### src/rtl/clk_div_pkg.sv
// Shared types, default constants and ratio legality check for the clock-divider
// configuration controller.
package clk_div_pkg;

  typedef enum logic [1:0] {RUN, DRAIN, LOAD, SETTLE} cfg_state_e;

  localparam int          RATIO_WD_DEF    = 8;
  localparam logic [7:0]  MAX_RATIO_DEF   = 8'd128;
  localparam logic [7:0]  RESET_RATIO_DEF = 8'd1;
  localparam int unsigned QUIET_CYC_DEF   = 4;
  localparam int unsigned SETTLE_CYC_DEF  = 2;
  localparam int          TMR_WD          = 4;

  // Ratio 0 would stall the divider; 1 is bypass and therefore legal.
  function automatic logic is_legal_ratio(input logic [15:0] ratio,
                                          input logic [15:0] max_ratio);
    return (ratio != 16'd0) && (ratio <= max_ratio);
  endfunction

endpackage

### src/rtl/cyc_timer.sv
// Load/down-count timer; o_expire is high in the last counted cycle of a
// state that loaded it on entry.
module cyc_timer
  import clk_div_pkg::*;
(
  input  logic              i_ref_clk,
  input  logic              i_rst_n,
  input  logic              i_load,
  input  logic [TMR_WD-1:0] i_load_val,
  output logic              o_expire
);

  logic [TMR_WD-1:0] cnt;

  always_ff @(posedge i_ref_clk or negedge i_rst_n) begin
    if (!i_rst_n) begin
      cnt <= '0;
    end else if (i_load) begin
      cnt <= i_load_val;
    end else if (cnt != '0) begin
      cnt <= cnt - TMR_WD'(1);
    end
  end

  assign o_expire = (cnt == TMR_WD'(1));

endmodule

### src/rtl/clk_div_cfg.sv
// Ratio-update controller for CLK_DIV: validates requests and applies them
// through drain / load / settle so the ratio never changes while enabled.
module clk_div_cfg
  import clk_div_pkg::*;
#(
  parameter int                    RATIO_WD    = RATIO_WD_DEF,
  parameter logic [RATIO_WD-1:0]   MAX_RATIO   = RATIO_WD'(MAX_RATIO_DEF),
  parameter logic [RATIO_WD-1:0]   RESET_RATIO = RATIO_WD'(RESET_RATIO_DEF),
  parameter int unsigned           QUIET_CYC   = QUIET_CYC_DEF,
  parameter int unsigned           SETTLE_CYC  = SETTLE_CYC_DEF
) (
  input  logic                i_ref_clk,
  input  logic                i_rst_n,
  input  logic                i_enable,
  input  logic                i_cfg_valid,
  input  logic [RATIO_WD-1:0] i_cfg_ratio,
  output logic [RATIO_WD-1:0] o_div_ratio,
  output logic                o_clk_en,
  output logic                o_busy,
  output logic                o_cfg_done,
  output logic                o_cfg_err
);

  cfg_state_e          state_q, state_d;
  logic [RATIO_WD-1:0] target_q, target_d;
  logic [RATIO_WD-1:0] pend_q, pend_d;
  logic [RATIO_WD-1:0] ratio_d;
  logic                pend_vld_q, pend_vld_d;
  logic                clk_en_d, busy_d, done_d, err_d;
  logic                err_owed_q, err_owed_d, err_any;
  logic                legal, legal_req, bad_req;
  logic                tmr_load, tmr_expire;
  logic [TMR_WD-1:0]   tmr_val;

  assign legal     = is_legal_ratio(16'(i_cfg_ratio), 16'(MAX_RATIO));
  assign legal_req = i_cfg_valid & legal;
  assign bad_req   = i_cfg_valid & ~legal;

  cyc_timer u_timer (
    .i_ref_clk  (i_ref_clk),
    .i_rst_n    (i_rst_n),
    .i_load     (tmr_load),
    .i_load_val (tmr_val),
    .o_expire   (tmr_expire)
  );

  always_comb begin
    state_d    = state_q;
    target_d   = target_q;
    pend_d     = pend_q;
    pend_vld_d = pend_vld_q;
    ratio_d    = o_div_ratio;
    clk_en_d   = 1'b0;
    busy_d     = 1'b1;
    done_d     = 1'b0;
    tmr_load   = 1'b0;
    tmr_val    = TMR_WD'(QUIET_CYC);

    // Any legal request seen while busy lands in the one-deep pending slot.
    if (state_q != RUN && legal_req) begin
      pend_d     = i_cfg_ratio;
      pend_vld_d = 1'b1;
    end

    case (state_q)
      RUN: begin
        clk_en_d = i_enable;
        busy_d   = 1'b0;
        if (legal_req) begin
          if (i_cfg_ratio == o_div_ratio) begin
            done_d = 1'b1;
          end else begin
            target_d = i_cfg_ratio;
            state_d  = DRAIN;
            clk_en_d = 1'b0;
            busy_d   = 1'b1;
            tmr_load = 1'b1;
          end
        end
      end
      DRAIN: begin
        if (tmr_expire) state_d = LOAD;
      end
      LOAD: begin
        ratio_d  = target_q;
        state_d  = SETTLE;
        tmr_load = 1'b1;
        tmr_val  = TMR_WD'(SETTLE_CYC);
      end
      SETTLE: begin
        if (tmr_expire) begin
          done_d = 1'b1;
          // Enable is already low, so a queued ratio goes straight to LOAD.
          if (legal_req || pend_vld_q) begin
            target_d   = legal_req ? i_cfg_ratio : pend_q;
            pend_vld_d = 1'b0;
            state_d    = LOAD;
          end else begin
            state_d  = RUN;
            busy_d   = 1'b0;
            clk_en_d = i_enable;
          end
        end
      end
      default: state_d = RUN;
    endcase

    // A reject that coincides with a done pulse is reported one cycle later.
    err_any = bad_req | err_owed_q;
    if (done_d) begin
      err_d      = 1'b0;
      err_owed_d = err_any;
    end else begin
      err_d      = err_any;
      err_owed_d = 1'b0;
    end
  end

  always_ff @(posedge i_ref_clk or negedge i_rst_n) begin
    if (!i_rst_n) begin
      state_q     <= RUN;
      pend_vld_q  <= 1'b0;
      err_owed_q  <= 1'b0;
      o_div_ratio <= RESET_RATIO;
      o_clk_en    <= 1'b0;
      o_busy      <= 1'b0;
      o_cfg_done  <= 1'b0;
      o_cfg_err   <= 1'b0;
    end else begin
      state_q     <= state_d;
      pend_vld_q  <= pend_vld_d;
      err_owed_q  <= err_owed_d;
      o_div_ratio <= ratio_d;
      o_clk_en    <= clk_en_d;
      o_busy      <= busy_d;
      o_cfg_done  <= done_d;
      o_cfg_err   <= err_d;
    end
  end

  // Ratio holding registers are qualified by state/pend_vld_q and need no reset.
  always_ff @(posedge i_ref_clk) begin
    target_q <= target_d;
    pend_q   <= pend_d;
  end

endmodule
### config.mk
export PLATFORM = asap7
export DESIGN_NAME = clk_div_cfg
export DESIGN_NICKNAME = d
export VERILOG_FILES = /design/src/rtl/clk_div_pkg.sv /design/src/rtl/cyc_timer.sv /design/src/rtl/clk_div_cfg.sv
export SDC_FILE = /design/constraint.sdc
export NUM_CORES = 1
export LEC_CHECK = 0
export BUFFER_PORTS_ARGS = -buffer_cell BUFx2_ASAP7_75t_R
export CORE_UTILIZATION = 56
export CORNER = BC
export CTS_CLUSTER_DIAMETER = 40
export CTS_CLUSTER_SIZE = 40
export DETAILED_ROUTE_END_ITERATION = 16
export PLACE_DENSITY = 0.84
export SETUP_SLACK_MARGIN = 30.0
export SLEW_MARGIN = 40
export SYNTH_ARGS = -nofsm -noshare
export SYNTH_HDL_FRONTEND = slang
export SYNTH_SLANG_ARGS = --single-unit
### constraint.sdc
# times in ps, capacitances in fF
create_clock -name i_ref_clk -period 640 [get_ports i_ref_clk]
set_clock_uncertainty 10 [all_clocks]
set_input_delay 32 -clock i_ref_clk [delete_from_list [all_inputs] [get_ports i_ref_clk]]
set_output_delay 32 -clock i_ref_clk [all_outputs]
set_load 5 [all_outputs]
==> metrics.md, run 1 <==
| Metric | Value |
|---|---|
| Max-cap violations | `0` |
| Most common cell in the netlist | `OA21x2` |
| Slowest CP cell | `DFFASRHQNx1` |
| Mapped Avg Cell Area | `0.143 sq um` |
| Final setup vio count | `0` |
| # IOs | `24` |
| Tightest Pin Transition | `between 100 and 150 ps` |
| Initial cell density of the core | `between 50% and 60%` |
| #FFs+latches synth | `36` |
| Synth top cells by count | `OA21x2 (27), NAND2x1 (21), DFFASRHQNx1 (20), INVx1 (20), DFFHQNx1 (16)` |
| Largest area contributor in the netlist | `DFFASRHQNx1` |
| Root Buffer | `BUFx2` |
| RSZ-0062 raised after global routing | `false` |
| Flop2flop setup slack | `between 400 and 500 ps` |
| Synthesized instance count | `~180` |
| Die ar. | `78.4 sq um` |
| Pre-CTS setup slack | `381 ps` |
| Hold Startpoint | `i_cfg_ratio[4]` |
| PortBufs | `23` |
| Critical Path End | `target_q[6]` |
| Arrival time at the worst endpoint | `approximately 260 ps` |
| Clock Latency Late Sink | `38 ps` |
| Main synth FF type | `DFFASRHQNx1` |
| DR top layer | `M5` |
| Initial DRC count | `18` |
| Largest net degree at the start of global routing | `21` |
| PD cells | `12200 nW/um^2` |
| WL/cell | `1.45 um` |
| Worst flop-to-flop path startpoint | `o_div_ratio[4]` |
| Post-synth ARST share | `55.6%` |
| Final hold violations | `0` |
| Routability cong. | `0.513` |
| Setup bufs post-CTS | `0` |
| Antenna cells | `0` |
| Worst R2R End | `target_q[6]` |
| Area after DPL | `just under 30 sq um` |
| Critical path class | `register to register` |
| Endpoint class of the critical path | `register` |
| Reg2reg path depth | `6` |
| Final ANT Viol Nets | `0` |
| Vias per Instance | `5.95` |
| DPL Wire Length | `310 um` |
| First-pass GRT wire length | `approximately 680 um` |
| FMAX | `around 4200 MHz` |
| Final number of max-transition violations | `0` |
| Die width | `8.86 um` |
| Final instance area | `30.5 sq um` |
| Die height | `8.86 um` |
| Cells along the critical path | `XNOR2x1 -> OR4x1 -> OR5x1 -> AOI21x1 -> NOR2x2 -> AOI21x1` |
| Worst Hold Class | `input pin to register` |
| GRT overflow | `0` |
| Final WL | `roughly 410 um` |
| Setup WS post-layout | `401 ps` |
| Crit path launch type | `register` |
| Post-Route Setup TNS | `0 ps` |
| Period minus WS final | `roughly 240 ps` |
| CTS sink count | `36` |
| CP required | `roughly 660 ps` |
| CP Max Fanout | `9` |
| Status | `finished, final reports clean` |
| H-Tree Depth | `2` |
| Clock slew seen by the registers of the worst setup and hold paths | `between 20 and 25 ps` |
| Overall power | `0.000371 W` |
| Clk buf depth | `2` |
| Area Growth Syn to Fin | `15.9%` |
| Share of cells above drive strength 1 | `35.5%` |
| M4 WL | `31 um` |
| Maximum resistive drop on vdd | `around 2.0 mV` |
| M2 WL | `171 um` |
| CP peak stage delay | `about 54 ps` |
| Worst Setup SP | `o_div_ratio[4]` |
| DRT Pass-1 Iters | `2` |
| Top post-synthesis cells by area | `DFFASRHQNx1 (29%), DFFHQNx1 (18%), OA21x2 (10%)` |
| Synth top area share | `28.8%` |
| Yosys warns | `1` |
| Worst hold slack | `between 1.5 and 2 ps` |
| Routed vias | `1672` |
| Final period util | `37.4%` |
| Wire length on M3 | `between 150 and 200 um` |
| Register area share after synthesis | `46.5%` |
| Vias in the first global route | `around 1500` |
| GRT Resource Usage Total | `between 6 and 7%` |
| Slew margin rel. | `65.3%` |
| Core ar. | `45.9 sq um` |
| Critical path's most frequent cell | `AOI21x1` |
| CTS tree | `done` |
| Post-synth cell types | `30` |
| Nets | `242` |
| DRC violations left | `0` |
| Num rows | `25` |
| Pleak | `between 15 and 20 nW` |
| Total CTS buffers | `5` |
| Synthesized area | `26.3 sq um` |
how the worst min path moves through the flow:
stage | cells after the start | end | slack (ps)
5_1_grt | 2 | pend_q[0] | 0.1
3_5_place_dp | 1 | o_div_ratio[1] | 31
2_1_floorplan | 0 | o_div_ratio[0] | -4
4_1_cts | 2 | o_div_ratio[2] | 0.3
3_3_place_gp | 1 | o_div_ratio[1] | 31
6_report | 2 | pend_q[4] | 2
metal layers:
layer  vias up  GRT usage (%)
M6           0              0
M3          78           12.5
M7           -              0
M1         672              -
M4          20           2.38
M2         902           16.6
M5           0           2.82
power breakdown:
part / switching (W) / internal (W) / leakage (nW)
clock: 0.0000275 / 0.0000153 / 0.353
combinational: 0.0000914 / 0.0000838 / 11.3
sequential: 0.0000263 / 0.000127 / 4.72
logic make-up (layout without fill, tap and decap cells):
group	count (synthesis)	in the layout	synth area share, %
flip-flops	36	36	46.5
buffers and inverters	26	54	5.54
AO/OA/AOI/OAI	53	53	20.7
XOR/XNOR	8	8	5.09
other	1	20	0.166
AND/OR/NAND/NOR	60	60	22.0
cell usage in the layout (no fill, tap or decap), types with 7 or more instances in the layout:
cell type and count:
AND2x2 7, TIEHIx1 20, BUFx2 33, OA21x2 27, AOI21x1 10, INVx1 20, DFFHQNx1 16, NOR2x1 11
NAND2x1 21, DFFASRHQNx1 20, AO21x1 12
layout make-up:
type                    count  area (sq um)
inverters                  20         0.875
tie cells                  20         0.875
clock buffers               7         0.510
multi-input cells         121          12.6
repair buffers             26          1.90
flip-flops and latches     36          12.2
well taps                  50          1.46
clock inverters             1        0.0729
fillers                   253          15.4
flip-flops by register name, indices dropped and copies added, names as in the netlist:
signal	flops
o_div_ratio	8
pend_q	8
target_q	8
u_timer.cnt	4
state_q	2
err_owed_q	1
o_busy	1
o_cfg_done	1
o_cfg_err	1
o_clk_en	1
pend_vld_q	1
per-stage QoR:
step / instances / util (%)
3_3_place_gp: 270 / 64.7
4_1_cts: 280 / 66.3
3_5_place_dp: 270 / 64.7
2_1_floorplan: 203 / -
5_1_grt: 281 / 66.4
6_report: 281 / 66.4
repair_timing:
action                                 CTS  global route
gates resized for setup                  0             0
hold buffers                             2             1
setup endpoints to repair                0             0
endpoints found under the hold margin   21             6
worst max-delay path: cells and delay by family, from the launching register on:
family	cells	cell delay (ps)
and+or+nand+nor	3	98
DFF	1	54
AOI/OAI and AO/OA	2	45
xor gates and xnor gates	1	20
No activity file was read; power rests on OpenSTA's default activity.
==> inputs of run 2 (changes only) <==
Settings changed: CORE_UTILIZATION 56 to 52, PLACE_DENSITY 0.84 to 0.82.
Clock period 640 ps to 215 ps, I/O delays scaled along.
==> run 2 against run 1 <==
The flow now finishes with violations (setup timing). Cell count increased by 12%. Design area increased by 10%. Wire length increased by 9.8%. Sequential share of layout area decreased by 3.7 points.
==> metrics.md, run 2 (synthesized netlist as in run 1, its figures left out) <==
| Metric | Value |
|---|---|
| Status | `finished with violations` |
| Failing checks | `setup timing` |
| Routability cong. | `0.530 (+3.4%)` |
| Setup WS post-layout | `-0.768 ps (-401 ps)` |
| Worst Setup SP | `o_div_ratio[4]` |
| Final ANT Viol Nets | `0 (unchanged)` |
| Most frequent cells in the layout | `BUFx2 (51), OA21x2 (27), INVx1 (21), NAND2x1 (21)` |
| Commonest non-fill, non-tap cell in the layout | `BUFx2` |
| Root Buffer | `BUFx2` |
| Period minus WS final | `216 ps (-23.6 ps)` |
| CP peak stage delay | `50 ps (-3 ps)` |
| Crit path launch type | `register` |
| GRT overflow | `0 (unchanged)` |
| Final hold violations | `0 (unchanged)` |
| DR top layer | `M5` |
| DRT Pass-1 Iters | `2 (unchanged)` |
| Max-cap violations | `0 (unchanged)` |
| Initial cell density of the core | `53.0% (-4.3 points)` |
| Clk buf depth | `2 (unchanged)` |
| Die height | `9.12 um (+2.9%)` |
| Final period util | `100% (+63 points)` |
| Crit path max-delay family | `simple AND/OR/NAND/NOR gates` |
| Bufs and invs on worst path | `0 (unchanged)` |
| Final WL | `447 um (+9.8%)` |
| Slew margin rel. | `79.2% (+14 points)` |
| Slowest CP cell | `DFFASRHQNx1` |
| Arrival time at the worst endpoint | `231 ps (-26 ps)` |
| M4 WL | `40 um (+29%)` |
| Antenna cells | `0 (unchanged)` |
| Flop2flop setup slack | `-0.8 ps (-401 ps)` |
| CP required | `230 ps (-428 ps)` |
| Pleak | `19.2 nW (+17%)` |
| M2 WL | `183 um (+7.0%)` |
| GRT Resource Usage Total | `7.42% (+0.45 points)` |
| Worst R2R End | `err_owed_q` |
| Final number of max-transition violations | `0 (unchanged)` |
| Worst hold slack | `0.129 ps (-1.50 ps)` |
| Vias per Instance | `5.71 (-4.0%)` |
| Nets | `274 (+13%)` |
| Initial DRC count | `32 (+14)` |
| First-pass GRT wire length | `758 um (+12%)` |
| Die width | `9.12 um (+2.9%)` |
| Maximum resistive drop on vdd | `7.28 mV (+270%)` |
| RSZ-0062 raised after global routing | `true` |
| WL/cell | `1.42 um (-2.0%)` |
| Worst flop-to-flop path startpoint | `o_div_ratio[4]` |
| CP Max Fanout | `3 (-6)` |
| Die ar. | `83.1 sq um (+5.9%)` |
| Reg2reg path depth | `6 (unchanged)` |
| CTS sink count | `36 (unchanged)` |
| H-Tree Depth | `2 (unchanged)` |
| Tightest Pin Transition | `66.4 ps (-44.6 ps)` |
| Num rows | `26 (+4.0%)` |
| Endpoint class of the critical path | `register` |
| Critical Path End | `err_owed_q` |
| Critical Path Stages | `6 (unchanged)` |
| Routed vias | `1800 (+7.7%)` |
| PortBufs | `23 (unchanged)` |
| # IOs | `24 (unchanged)` |
| Vias in the first global route | `1697 (+14%)` |
| Critical path class | `register to register` |
| Final setup vio count | `1 (+1)` |
| Post-Route Setup TNS | `-0.768 ps (-0.768 ps)` |
| Regs by FF count | `o_div_ratio x8, pend_q x8, target_q x8` |
| FMAX | `4630 MHz (+11%)` |
| Total CTS buffers | `5 (unchanged)` |
| Area Growth Syn to Fin | `27.7%` |
| Clock slew seen by the registers of the worst setup and hold paths | `26 ps (about the same)` |
| DPL Wire Length | `317 um (+2.2%)` |
| Largest net degree at the start of global routing | `21 (unchanged)` |
| Share of cells above drive strength 1 | `43.3% (+7.8 points)` |
| Wire length on M3 | `204 um (+8.5%)` |
| Worst Hold Class | `input pin to asynchronous set/reset pin` |
| Core ar. | `49.7 sq um (+8.1%)` |
| Clock Latency Late Sink | `39 ps (about the same)` |
| DRC violations left | `0 (unchanged)` |
| Cells along the critical path | `XNOR2x1 -> OR4x1 -> OR5x1 -> OR4x2 -> NAND2x2 -> OA21x2` |
| PD cells | `35700 nW/um^2 (+190%)` |
| CTS tree | `done` |
-- run 2: layout make-up --
class                      count  area [sq um]
clock inverter                 2         0.102
multi-input combinational    121          12.7
inverter                      20         0.875
timing repair buffer          58          4.49
tie                           20         0.875
fill                         253          16.0
clock buffer                   6         0.802
tap                           52          1.52
sequential                    36          12.2
-- run 2: timing repair --
action | 4_1_cts | 5_1_grt
setup endpoints to repair | 18 | 19
hold buffers | 23 | 0
pin swaps | 10 | 7
gates resized for setup | 1 | 1
setup buffers | 1 | 2
hold endpoints to repair | 40 | 0
cloned | 0 | 0
-- run 2: per-stage QoR --
stage / worst slack [ps] / total power [W] / area (sq um) / std cells / utilization [%]
finish: -0.768 / 0.00120 / 33.6 / 315 / 67.7
global route: -5.49 / 0.00124 / 33.6 / 315 / 67.7
CTS: -2.41 / 0.00120 / 33.4 / 313 / 67.3
detailed placement: -1.54 / 0.00101 / 30.6 / 281 / 61.7
global placement: -0.302 / 0.00100 / 30.6 / 281 / 61.7
floorplan: -0.595 / 0.000923 / 27.2 / 203 / -
-- run 2: layer usage --
layer  vias up  GRT usage [%]
M3          99           12.9
M6           0              0
M1         734              -
M7           -              0
M4          22           2.42
M2         945           18.5
M5           0           2.79
-- run 2: worst reg2reg max path, stage delays in order, from the launching register on --
cell and delay (ps):
DFFASRHQNx1 50, XNOR2x1 18, OR4x1 26, OR5x1 35, OR4x2 37, NAND2x2 10, OA21x2 17
-- run 2: worst min path at each step --
stage	startpoint	to	depth (start not counted)	slack (ps)
after detailed placement	i_rst_n	pend_vld_q	1	10
after CTS	i_cfg_ratio[2]	pend_q[2]	5	0.4
after global placement	i_rst_n	pend_vld_q	1	10
final	i_rst_n	pend_vld_q	4	0.1
after floorplan	i_rst_n	o_div_ratio[0]	0	-25
after global routing	i_cfg_ratio[2]	pend_q[2]	5	0.6
-- run 2: report_power, final --
group          internal, W  switching [W]  total [W]  leakage (nW)
clock network    0.0000957      0.0000869   0.000183         0.723
logic             0.000281       0.000299   0.000580          13.7
registers         0.000377      0.0000612   0.000438          4.72
